**config.mk**
```make
export PLATFORM = ihp-sg13g2
export DESIGN_NAME = pc_fetch_unit
export DESIGN_NICKNAME = d
export VERILOG_FILES = /design/src/rtl/pc_fetch_unit.sv
export SDC_FILE = /design/constraint.sdc
export NUM_CORES = 1
export LEC_CHECK = 0
export BUFFER_PORTS_ARGS = -buffer_cell sg13g2_buf_2
export CORE_AREA = 20 20 210 213
export CTS_CLUSTER_DIAMETER = 150
export DETAILED_ROUTE_END_ITERATION = 12
export DIE_AREA = 0 0 230 233
export GPL_TIMING_DRIVEN = 1
export PLACE_DENSITY = 0.81
export RECOVER_POWER = 25
export REMOVE_ABC_BUFFERS = 1
export SETUP_SLACK_MARGIN = 0.02
export SYNTH_ARGS = -nofsm -noshare
export SYNTH_HDL_FRONTEND = slang
export SYNTH_SLANG_ARGS = --single-unit
```
**constraint.sdc**
```tcl
create_clock -name clk -period 1.4 [get_ports clk]
set_input_delay 0.07 -clock clk [delete_from_list [all_inputs] [get_ports clk]]
set_output_delay 0.07 -clock clk [all_outputs]
set_load 0.02 [all_outputs]
```
**src/rtl/pc_fetch_unit.sv**
```systemverilog
// Fetch stage: owns the PC, issues word fetches to ins_mem and buffers returned instructions for decode.
// Optional build macro FETCH_MISALIGN_TRAP_EN adds a TRAP state and the fetch_misalign output.
module pc_fetch_unit #(
    parameter int              XLEN       = 32,
    parameter logic [XLEN-1:0] RESET_PC   = '0,
    parameter int              FIFO_DEPTH = 2
) (
    input  logic            clk,
    input  logic            rst,
    input  logic            halt,
    input  logic            redirect_valid,
    input  logic [XLEN-1:0] redirect_pc,
    output logic            imem_req,
    output logic [XLEN-1:0] imem_addr,
    input  logic [XLEN-1:0] imem_rdata,
    output logic            inst_valid,
    input  logic            inst_ready,
    output logic [XLEN-1:0] inst_data,
    output logic [XLEN-1:0] inst_pc
`ifdef FETCH_MISALIGN_TRAP_EN
    ,
    output logic            fetch_misalign
`endif
);
    localparam int PW = (FIFO_DEPTH > 1) ? $clog2(FIFO_DEPTH) : 1;
    localparam int CW = $clog2(FIFO_DEPTH + 1);
    localparam logic [CW:0]   DEPTH_C  = (CW+1)'(FIFO_DEPTH);
    localparam logic [PW-1:0] LAST_PTR = PW'(FIFO_DEPTH - 1);

    localparam logic [1:0] RUN    = 2'd0;
    localparam logic [1:0] HALTED = 2'd1;
    localparam logic [1:0] FLUSH  = 2'd2;
`ifdef FETCH_MISALIGN_TRAP_EN
    localparam logic [1:0] TRAP   = 2'd3;
`endif

    logic [1:0]      state;
    logic [1:0]      next_state;
    logic [XLEN-1:0] pc;
    logic            epoch;
    logic            vld_p1;
    logic            epoch_p1;
    logic [XLEN-1:0] pc_p1;
    logic [XLEN-1:0] mem_data [FIFO_DEPTH];
    logic [XLEN-1:0] mem_pc   [FIFO_DEPTH];
    logic [PW-1:0]   rd_ptr;
    logic [PW-1:0]   wr_ptr;
    logic [CW-1:0]   count;
    logic            pop;
    logic            push;
    logic [CW:0]     credit;

    function automatic logic [PW-1:0] ptr_inc(input logic [PW-1:0] p);
        return (p == LAST_PTR) ? '0 : p + 1'b1;
    endfunction

    // Credit counts buffered + in-flight entries, minus the one decode takes this cycle
    always_comb begin
        inst_valid = (count != '0);
        pop        = inst_valid & inst_ready;
        credit     = {1'b0, count} + (CW+1)'(vld_p1) - (CW+1)'(pop);
        imem_req   = !rst && (state == RUN) && !halt && !redirect_valid && (credit < DEPTH_C);
        imem_addr  = {pc[XLEN-1:2], 2'b00};
        push       = vld_p1 && (epoch_p1 == epoch) && !redirect_valid;
        inst_data  = inst_valid ? mem_data[rd_ptr] : '0;
        inst_pc    = inst_valid ? mem_pc[rd_ptr]   : '0;
    end

    always_comb begin
        next_state = state;
        case (state)
            RUN:    if (halt) next_state = HALTED;
            HALTED: if (!halt) next_state = RUN;
            FLUSH: begin
                next_state = halt ? HALTED : RUN;
`ifdef FETCH_MISALIGN_TRAP_EN
                if (pc[1:0] != 2'b00) next_state = TRAP;
`endif
            end
            default: next_state = state;
        endcase
        if (redirect_valid) next_state = FLUSH;
    end

`ifdef FETCH_MISALIGN_TRAP_EN
    assign fetch_misalign = (state == TRAP);
`endif

    // Stage p0 -> p1: issue bookkeeping and FIFO control
    always_ff @(posedge clk) begin
        if (rst) begin
            state    <= RUN;
            pc       <= RESET_PC;
            epoch    <= 1'b0;
            vld_p1   <= 1'b0;
            epoch_p1 <= 1'b0;
            rd_ptr   <= '0;
            wr_ptr   <= '0;
            count    <= '0;
        end else begin
            state    <= next_state;
            vld_p1   <= imem_req;
            epoch_p1 <= epoch;
            if (redirect_valid) begin
                pc     <= redirect_pc;
                epoch  <= ~epoch;
                rd_ptr <= '0;
                wr_ptr <= '0;
                count  <= '0;
            end else begin
                if (imem_req) pc <= pc + XLEN'(4);
                if (push) wr_ptr <= ptr_inc(wr_ptr);
                if (pop)  rd_ptr <= ptr_inc(rd_ptr);
                count <= count + CW'(push) - CW'(pop);
            end
        end
    end

    // Stage p1: response capture into the instruction buffer
    always_ff @(posedge clk) begin
        pc_p1 <= pc;
        if (push) begin
            mem_data[wr_ptr] <= imem_rdata;
            mem_pc[wr_ptr]   <= pc_p1;
        end
    end
endmodule

```
# --- Yosys cells after proc, flatten, opt, wreduce, memory -nomap -nowiden ---
# Memory sizes are Yosys's and may differ from the RTL's. A register that Yosys moved wholly into a read port is not among the register bits.
# Cells that the tools add are included.
classes:
  n_addsub: 7
  magnitude_cmp: 1
  n_eq_ne: 7
  muxes: 17
  n_bitwise: 2
  reduce_logical: 17
ops:
  columns: ["op", "n"]
  rows:
  - ["32-bit two-way mux", 4]
  - ["32-bit by 3-bit adder with 32-bit output (second input constant)", 1]
  - ["1-bit two-way mux", 9]
  - ["1-bit logical AND", 6]
  - ["2-bit two-way mux", 3]
  - ["3-bit inequality test (second input constant)", 2]
  - ["2-bit one-hot mux with 3 select lines", 1]
  - ["3-bit AND reduction", 2]
  - ["2-bit inequality test (second input constant)", 2]
  - ["2-bit nonzero test", 2]
  - ["4-bit nonzero test", 1]
  - ["2-bit by 1-bit adder with 3-bit output", 1]
  - ["1-bit logical NOT", 3]
  - ["3-bit by 2-bit < comparator with 1-bit output (second input constant)", 1]
  - ["3-bit nonzero test", 1]
  - ["3-bit by 1-bit subtractor with 3-bit output", 1]
  - ["1-bit adder (second input constant)", 2]
  - ["2-bit by 1-bit adder with 2-bit output", 1]
  - ["2-bit by 1-bit == test with 1-bit output (second input constant)", 1]
  - ["2-bit == test (second input constant)", 1]
  - ["2-bit logical NOT", 1]
  - ["2-bit OR reduction", 1]
  - ["2-bit by 1-bit subtractor with 2-bit output", 1]
  - ["1-bit AND", 1]
  - ["2 further kinds", 2]
word_totals:
  register_bits: 73
  ramBits: 128
  inputBits: 69
  mem_count: 2
mem_list:
  columns: ["name", "depth", "width", "read_ports", "rd_ports_with_merged_regs", "write_ports", "line", "source"]
  rows:
  - ["mem_data", 2, 32, 1, 1, 1, "44", "logic [XLEN-1:0] mem_data [FIFO_DEPTH];"]
  - ["mem_pc", 2, 32, 1, 1, 1, "45", "logic [XLEN-1:0] mem_pc [FIFO_DEPTH];"]

# --- Longest topological paths before layout ---
# Gate-level depths: netlist of the first run.
logic_depth:
  ltp_word: 7
  ltp_mapped: 9

# --- Worst setup path after synthesis of the first run ---
# Ideal clock, no wire load.
synth_path:
  kind: "register to register"
  startpoint: "reg pc[3]"
  endpoint: "reg pc[29]"
  setup_ps: 135
  arrival_ps: 1112
  required_time_ps: 1265
  setup_slack_ps: 153
  path_stages_with_launch: 10
  n_path_buf: 4
  synth_period_minus_slack_ps: 1247
  path_cell_list: "dfrbpq_1 -> and2_1 -> buf_2 -> and3_1 -> buf_4 -> and4_2 -> buf_8 -> buf_8 -> a21oi_1 -> nor4_2"
synth_via:
  elab_chain_cells: 3
synth_lines:
  columns: ["item", "line", "source"]
  rows:
  - ["start, declared", "39", "logic [XLEN-1:0] pc;"]
  - ["start signal, assigned", "105", "pc <= redirect_pc;"]
  - ["start signal, assigned", "111", "if (imem_req) pc <= pc + XLEN'(4);"]
  - ["32-bit by 3-bit adder with 32-bit output", "111", null]
  - ["32-bit two-way mux", "111", null]
  - ["32-bit two-way mux", "104", "if (redirect_valid) begin"]
# Every way passes these cells. The select of a mux whose other input is x is not followed.
# A chain may end at the register's enable or synchronous reset.

# --- Worst setup path in the final report of the first run ---
layout_path:
  startpoint: "in redirect_valid"
  endpoint: "reg count[1]"
layout_via:
  elab_chain_cells: 4
  word_cells_on_any_way: 5
  cone_classes: "add/sub: 2; reduce/logical: 3"
layout_lines:
  columns: ["item", "line", "source"]
  rows:
  - ["start, declared", "11", "input logic redirect_valid,"]
  - ["1-bit logical NOT", "64", "push = vld_p1 && (epoch_p1 == epoch) && !redirect_valid;"]
  - ["1-bit logical AND", "64", null]
  - ["2-bit by 1-bit adder with 2-bit output", "114", "count <= count + CW'(push) - CW'(pop);"]
  - ["2-bit by 1-bit subtractor with 2-bit output", "114", null]
  - ["end signal, assigned", "114", null]
  - ["end, declared", "48", "logic [CW-1:0] count;"]
# Parallel ways exist; a longest one is shown, timed or not.

==> results_dict.tcl, run 1 <==
set metrics [dict create \
    worstPathArrival_ps 1490 \
    path_max_fanout 5 \
    grt_pass1_wl_um 52500 \
    seq_power_share 0.600 \
    synthToLayoutAreaGrowth_pct 33.3 \
    min-delay-start "redirect_pc[20]" \
    wl_per_cell_um 25.8 \
    fin_util 0.632 \
    leakagePower_uw 0.984 \
    firstDrtPassIters 4 \
    power_per_cell_area_nw_per_um2 650 \
    drive_gt1_frac 0.172 \
    worstHoldPathType "input port to flop" \
    finalSetupViolations 0 \
    vdd_ir_drop_max_uv 9740 \
    maxSlewHeadroom 0.892 \
    path_clk_slew_ps 30 \
    endpoint_kind "flop" \
    cts_tree "built" \
    drv_fanout 0 \
    dieWidth_um 230 \
    p_clk_frac 0.332 \
    grtUsageTotal 0.0837 \
    netlist_top_cells_area "dfrbpq_1, mux2_1, a21oi_1" \
    wl_metal3_um 14800 \
    reg2reg_from "epoch" \
    tap_cells 0 \
    cap_violations 0 \
    switching_share 0.158 \
    status "finished, final reports clean" \
    cts_buffers 31 \
    fin_nets 1405 \
    ys_warn_count 1 \
    synth_seq_cells 202 \
    yosysTopAreaCell "dfrbpq_1" \
    syn_area_um2 17000 \
    core_area_um2 35800 \
    start_kind "input port" \
    p_total_uw 14700 \
    finalCriticalPeriod_ps 1340 \
    cts_root_buffer "buf_8" \
    dr_wl_metal4_um 767 \
    antenna_cells 0 \
    wirelength_metal2_um 19000 \
    clk_path_buf_depth 3 \
    drc 0 \
    cts_htree_levels 2 \
    row_count 50 \
    dpl.cell_count 1230 \
    pre_cts_ws_ps 65.8 \
    path_class "input port to flop" \
    required_ps 1550 \
    die_h_um 233 \
    num_vias 7090 \
    grt_pass1_vias 7396 \
    die_area_um2 53600 \
    antenna_found_initial 0 \
    initial_core_util 0.475 \
    yosysSeqAreaShare 0.582 \
    min_path_cells 3 \
    routed_wl_um 34500 \
    yosys.area.top_type_share 0.582 \
    hold_violations 0 \
    drt_iter0_drc 298 \
    r2r_cells 11 \
    slew_viol_final 0 \
    clock-sinks 202 \
    timing.final.ws_setup_ps 60.8 \
    intPower_uw 12400 \
    via_per_inst 5.30 \
    grt_max_degree 9 \
    place.gp.congestion 0.533 \
    tightest_slew_ps 272 \
    port_buffers 164 \
    place_hpwl_um 25500 \
    clkLatencyLatePin_ps 300 \
    clock_skew_ps 8.18 \
    ios 167 \
    fmax_mhz 747 \
    crit_path_start "redirect_valid" \
    net-switching-power_uw 2320 \
    antenna_left 0 \
    finalNonFillerCells 1337 \
    timing.final.crit_share 0.957 \
    grt_overflow_total 0 \
    yosysUniqueCellTypes 32 \
    avgSynthCellArea_um2 20.1 \
    combPwrFrac 0.067 \
    syn_inst 846 \
]
## cells in the mapped netlist, drive strengths merged
cell type	number
and2	7
nor3	6
buf	94
nor2b	3
or2	11
a22oi	1
tielo	1
mux2	128
nand3	5
dfrbpq	202
nand2b	66
a21oi	99
or3	3
a221oi	4
and4	21
nor4	16
xor2	8
xnor2	7
o21ai	15
or4	1
nand2	77
nand4	10
nor2	35
inv	14
tiehi	1
and3	11
## kinds of logic after synthesis
logic type / after synthesis / synth area share
compound gates: 119 / 0.0655
xor+xnor: 15 / 0.0128
buf+inv: 108 / 0.0507
flops: 202 / 0.582
mux: 128 / 0.137
other cells: 2 / 0.000853
simple gates: 272 / 0.152
## cell usage in the layout (no fill, tap or decap), types with 14 or more instances in the layout
cell,netlist,layout
a21oi_1,97,96
and4_1,20,19
buf_1,68,113
buf_16,0,29
buf_2,19,164
dfrbpq_1,202,198
dlygate4sd3_1,0,63
inv_1,14,14
mux2_1,128,128
nand2_1,77,77
nand2b_1,66,66
nor2_1,35,32
o21ai_1,15,15
tiehi,1,202
## worst paths after layout
path,end,slack [ps]
worst max-delay path,count[1],60
worst min-delay path,pc[20],20
worst max register to register,count[1],60
worst min register to register,pc_p1[1],210
## final cells by class
cell class,count,area (µm²)
fill,1724,13200
inverter,14,76.2
sequential,202,9900
clock buffer,34,1430
tie,204,1480
multi-input combinational,534,6270
timing repair buffer,349,3500
## per-stage QoR
stage,setup TNS (ps),hold slack [ps],area (µm²)
after floorplan,-256050,123,17700
after global placement,0,209,20100
after detailed placement,0,207,20100
after CTS,0,8.70,22500
after global routing,-7.94,26.8,22700
final,0,24.5,22700
## power groups by stage
stage / clock network [µW] / registers [µW] / logic [µW]
2_1_floorplan: 0 / 8860 / 572
3_3_place_gp: 0 / 8890 / 828
3_5_place_dp: 0 / 8910 / 859
4_1_cts: 4980 / 8850 / 974
5_1_grt: 5180 / 8900 / 1100
6_report: 4900 / 8850 / 990
## timing repair
| action | CTS | global route |
|---|---|---|
| pin swaps | 0 | 3 |
| hold buffers | 62 | 1 |
| setup endpoints to repair | 3 | 123 |
| hold endpoints to repair | 93 | 1 |
| setup buffers | 0 | 10 |
| gates resized for setup | 1 | 32 |
## metal layers
metal,GRT usage,part of all wire,vias to the layer above
Metal5,0,0,-
Metal4,0,0.022,0
Metal3,0.130,0.43,128
Metal2,0.213,0.55,3137
Metal1,-,-,3825
## critical path, cell delays in order
cell,delay (ps)
dlygate4sd3_1,360
buf_2,120
inv_1,50
nand3_1,160
buf_1,110
buf_1,70
buf_1,60
buf_1,70
buf_1,70
buf_1,80
a21oi_1,90
nor2_1,40
nor4_1,140
## registers in the layout, indices dropped and copies added (netlist names), named ones only
name	flops
pc_p1	32
mem_pc	64
rd_ptr	1
epoch	1
count	2
state	2
epoch_p1	1
vld_p1	1
wr_ptr	1
mem_data	64
pc	32
Power figures use the tool's default switching activity.
==> run 2: changes to the inputs <==
--- a/config.mk
+++ b/config.mk
@@ -5,13 +5,13 @@
 export SDC_FILE = /design/constraint.sdc
 export NUM_CORES = 1
 export LEC_CHECK = 0
-export BUFFER_PORTS_ARGS = -buffer_cell sg13g2_buf_2
-export CORE_AREA = 20 20 210 213
+export CORE_AREA = 20 20 191 194
 export CTS_CLUSTER_DIAMETER = 150
 export DETAILED_ROUTE_END_ITERATION = 12
-export DIE_AREA = 0 0 230 233
+export DIE_AREA = 0 0 211 214
+export DONT_BUFFER_PORTS = 1
 export GPL_TIMING_DRIVEN = 1
-export PLACE_DENSITY = 0.81
+export PLACE_DENSITY = 0.88
 export RECOVER_POWER = 25
 export REMOVE_ABC_BUFFERS = 1
 export SETUP_SLACK_MARGIN = 0.02
==> results_dict.tcl, run 2 (synthesized netlist as in run 1, its figures left out) <==
set metrics [dict create \
    leakagePower_uw 0.632 \
    path_clk_slew_ps 30 \
    num_vias 6856 \
    critical_path.cell_chain "buf_8, buf_8, buf_1, nand2b_1, a21oi_1" \
    path_max_fanout 8 \
    grt.metal2_usage 0.278 \
    port_buffers 0 \
    cts_buffers 31 \
    path_class "flop to output pin" \
    clock-sinks 202 \
    cap_violations 0 \
    cts_htree_levels 2 \
    synthToLayoutAreaGrowth_pct 27.0 \
    fin_nets 1252 \
    slowest_delay_ps 250 \
    power_per_cell_area_nw_per_um2 682 \
    grtUsageTotal 0.104 \
    path_buf_inv 3 \
    regArea_um2 9900 \
    clock_skew_ps 11.9 \
    wl_per_cell_um 30.4 \
    grt_use_metal3 0.151 \
    grt_pass1_vias 6964 \
    finalSetupViolations 0 \
    row_count 45 \
    fmax_mhz 756 \
    layout_commonest_cell "tiehi" \
    cp_common_cell "buf_8" \
    dpl.cell_count 1068 \
    multiInputGateArea_um2 6430 \
    firstDrtPassIters 4 \
    metal4_usage 0.00189 \
    via_per_inst 5.79 \
    final_cell_mix "tiehi, dfrbpq_1, mux2_1, buf_1, nand2_1" \
    reg_top3 "mem_data (64), mem_pc (64)" \
    finalNonFillerCells 1184 \
    place.gp.congestion 0.536 \
    die_h_um 214 \
    slew_viol_final 0 \
    worstHoldPathType "input port to flop" \
    drt_iter0_drc 336 \
    maxSlewHeadroom 0.872 \
    antenna_left 0 \
    timing.final.crit_share 0.945 \
    min-delay-start "redirect_valid" \
    nFillCells 1121 \
    busiest_layer "Metal2" \
    cts_tree "built" \
    die_area_um2 45200 \
    holdWs_ps 2.39 \
    initial_core_util 0.587 \
    drv_fanout 0 \
    hold_violations 0 \
    critPathSlowestCell "a21oi_1" \
    grt_max_degree 25 \
    tightest_slew_ps 321 \
    path_delay_family "buffers and inverters" \
    tap_cells 0 \
    cts_root_buffer "buf_8" \
    drc 0 \
    place_hpwl_um 25000 \
    grt_overflow_total 0 \
    start_kind "flop" \
    grt_pass1_wl_um 53400 \
    rsz0062_at_grt "yes" \
    antenna_found_initial 0 \
    vdd_ir_drop_max_uv 6290 \
    finalCriticalPeriod_ps 1320 \
    core_area_um2 29000 \
    clk_path_buf_depth 3 \
    worstPathArrival_ps 1250 \
    drive_gt1_frac 0.0997 \
    dieWidth_um 211 \
    antenna_cells 0 \
    endpoint_kind "output pin" \
    routed_wl_um 36000 \
    ios 167 \
    required_ps 1330 \
    clkLatencyLatePin_ps 300 \
    status "finished, final reports clean" \
    reg2reg_from "pc[3]" \
]
run 2: cell count changes in the layout (fill, tap and decap cells not counted), moves of 2 or more:
cell           before  now
buf_2             164   21
a21oi_1            96   62
a21oi_2             3   37
buf_1             113   89
dlygate4sd3_1      63   74
dfrbpq_1          198  201
dfrbpq_2            4    1
buf_8               9   11
nor2_1             32   34
nor2_2              3    1
run 2: cell type report:
class	instances	share of cell area
Multi-Input combinational cell	534	0.298
Timing Repair Buffer	196	0.105
Sequential cell	202	0.458
Clock buffer	34	0.0664
Tie cell	204	0.0686
Inverter	14	0.00361
run 2: through the flow:
stage / power (µW) / utilization / area (µm²) / setup slack (ps) / TNS, ps
after floorplan: 9430 / - / 17700 / -2090 / -256050
after global placement: 9580 / 0.642 / 18600 / 129 / 0
after detailed placement: 9640 / 0.642 / 18600 / 65.0 / 0
after CTS: 14700 / 0.734 / 21300 / 20.9 / 0
after global routing: 15100 / 0.745 / 21600 / -2.34 / -3.88
final: 14700 / 0.745 / 21600 / 77.4 / 0
run 2: repair_timing:
| action | CTS | global route |
|---|---|---|
| resized for setup | 5 | 54 |
| setup buffers | 0 | 3 |
| pin swaps | 0 | 2 |
| setup endpoints to repair | 19 | 147 |
| hold endpoints to repair | 102 | 0 |
| hold buffers | 74 | 0 |
run 2: final timing paths:
path / endpoint / slack [ps] / depth (start not counted)
setup reg to reg: pc[30] / 100 / 7
hold reg to reg: pc_p1[1] / 210 / 0
setup / recovery: inst_data[27] / 80 / 5
hold / removal: pc[21] / 2 / 3
run 2: routing by layer:
metal	vias up	wire (µm)	share of wire
Metal5	-	11	0.00031
Metal3	180	15000	0.42
Metal4	3	1000	0.028
Metal1	3514	-	-
Metal2	3159	20000	0.55
run 2: where the power goes:
part           switching, µW  internal (µW)
Combinational            479            500
Sequential               231           8620
Clock                   1660           3250
run 2: tightest hold or removal path, delay by kind of cell:
| family | cells | cell delay [ps] |
|---|---|---|
| AO/OA/AOI/OAI | 1 | 50 |
| AND/OR/NAND/NOR | 2 | 140 |
==> run 3: changes to the inputs <==
--- a/config.mk
+++ b/config.mk
@@ -5,13 +5,13 @@
 export SDC_FILE = /design/constraint.sdc
 export NUM_CORES = 1
 export LEC_CHECK = 0
-export CORE_AREA = 20 20 191 194
+export CORE_AREA = 20 20 190 193
 export CTS_CLUSTER_DIAMETER = 150
 export DETAILED_ROUTE_END_ITERATION = 12
-export DIE_AREA = 0 0 211 214
+export DIE_AREA = 0 0 210 213
 export DONT_BUFFER_PORTS = 1
 export GPL_TIMING_DRIVEN = 1
-export PLACE_DENSITY = 0.88
+export PLACE_DENSITY_LB_ADDON = 0.1
 export RECOVER_POWER = 25
 export REMOVE_ABC_BUFFERS = 1
 export SETUP_SLACK_MARGIN = 0.02
==> results_dict.tcl, run 3 (synthesized netlist as in run 1, its figures left out) <==
set metrics [dict create \
    status "finished with violations" \
    failed_checks "negative hold slack, max-fanout violations" \
    place_area_um2 18600 \
    fmax_mhz 736 \
    cp_common_cell "buf_1" \
    cts_htree_levels 2 \
    path_buf_inv 7 \
    cts_root_buffer "buf_8" \
    path_clk_slew_ps 30 \
    path_max_fanout 3 \
    switching_share 0.155 \
    antenna_cells 0 \
    rsz0062_at_grt "yes" \
    cts_tree "built" \
    intPower_uw 12400 \
    path_class "flop to flop" \
    ios 167 \
    firstDrtPassIters 4 \
    dr_wl_metal4_um 463 \
    grt_pass1_wl_um 48500 \
    grt_max_degree 28 \
    antenna_left 0 \
    drive_gt1_frac 0.0920 \
    layout_commonest_cell "tiehi" \
    row_count 45 \
    endpoint_kind "flop" \
    reg_top3 "mem_data (64), mem_pc (64)" \
    synthToLayoutAreaGrowth_pct 26.9 \
    rrSetupSlack_ps 40 \
    start_kind "flop" \
    finalCriticalPeriod_ps 1360 \
    timing.final.crit_share 0.971 \
    grt_pass1_vias 6892 \
    fin_nets 1253 \
    port_buffers 0 \
    nFillCells 1167 \
    seq_power_share 0.603 \
    holdWs_ps -0.160 \
    regArea_um2 9900 \
    tap_cells 0 \
    power_per_cell_area_nw_per_um2 679 \
    maxSlewHeadroom 0.781 \
    dieWidth_um 210 \
    clock_skew_ps 6.80 \
    initial_core_util 0.590 \
    wirelength_metal2_um 17300 \
    vdd_ir_drop_max_uv 10800 \
    clk_path_buf_depth 3 \
    drv_fanout 1 \
    leakagePower_uw 0.613 \
    grt_overflow_total 0 \
    place_hpwl_um 23500 \
    path_delay_family "buffers and inverters" \
    multiInputGateArea_um2 6380 \
    via_per_inst 5.62 \
    routed_wl_um 32300 \
    finalNonFillerCells 1185 \
    final_cell_area_um2 21600 \
    slowest_delay_ps 210 \
    p_clk_frac 0.333 \
    hold_violations 1 \
    die_area_um2 44700 \
    cap_violations 0 \
    num_vias 6656 \
    worstPathArrival_ps 1510 \
    wl_per_cell_um 27.3 \
    drc 0 \
    drt_iter0_drc 261 \
    final_cell_mix "tiehi, dfrbpq_1, mux2_1, buf_1" \
    antenna_found_initial 0 \
    clock-sinks 202 \
    tightest_slew_ps 549 \
    required_ps 1550 \
    clkLatencyLatePin_ps 300 \
    worstHoldPathType "input port to flop" \
    net-switching-power_uw 2280 \
    die_h_um 213 \
    slew_viol_final 0 \
    cts_buffers 31 \
    place.gp.congestion 0.577 \
    dpl.cell_count 1065 \
    combPwrFrac 0.064 \
    finalSetupViolations 0 \
    critical_path.cell_chain "xnor2_1, nand3_1, buf_1, buf_1, buf_1, buf_1, buf_1, buf_1, buf_1, a21oi_1, nor2_1, nor4_1" \
    core_area_um2 28800 \
    critPathSlowestCell "dfrbpq_1" \
    wl_metal3_um 14600 \
    grtUsageTotal 0.0935 \
]
==> run 3: cell count changes in the layout (fill, tap and decap cells not counted), sizes merged <==
cell / previous run / this run
dlygate4sd3: 74 / 76
buf: 156 / 155
==> run 3: layout make-up <==
| class | instances | share of cell area |
|---|---|---|
| Multi-Input combinational cell | 534 | 0.296 |
| Timing Repair Buffer | 197 | 0.107 |
| Clock buffer | 34 | 0.0664 |
| Sequential cell | 202 | 0.459 |
| Inverter | 14 | 0.00353 |
| Tie cell | 204 | 0.0686 |
==> run 3: path summary, 6_finish.rpt <==
path         depth (start not counted)            from        to
max                                 12           epoch  count[1]
min                                  3  redirect_valid    pc[21]
max reg2reg                         12           epoch  count[1]
min reg2reg                          0           pc[1]  pc_p1[1]
==> run 3: routing by layer <==
metal	global-route usage	part of all wire
Metal5	0	0
Metal4	0.000301	0.014
Metal3	0.155	0.45
Metal2	0.227	0.53
==> run 3: metrics by stage <==
step                 util  total power, µW  TNS [ps]  worst slack, ps  hold WS, ps
floorplan               -             9430   -256050            -2090          123
global placement    0.645             9590         0              101          135
detailed placement  0.645             9620      -798             -106          142
CTS                 0.729            14600         0             17.5         -174
global route        0.749            15000     -97.9            -54.9         3.74
finish              0.749            14700         0             40.7       -0.160
==> run 3: timing repair <==
item	CTS	global route
hold buffers	55	21
setup buffers	1	8
endpoints found under the setup margin	24	169
pin swaps	1	6
resized for setup	15	31
hold endpoints to repair	102	19
==> run 3: power groups by stage <==
stage / registers (µW) / clock network, µW / logic, µW
finish: 8830 / 4880 / 943
global route: 8870 / 5100 / 1040
CTS: 8830 / 4920 / 862
detailed placement: 8900 / 0 / 726
global placement: 8890 / 0 / 707
floorplan: 8860 / 0 / 572
==> run 3: worst min-delay path: cells and delay by family <==
| family | cells | cell delay (ps) |
|---|---|---|
| AOI/OAI and AO/OA | 1 | 50 |
| and+or+nand+nor | 2 | 140 |
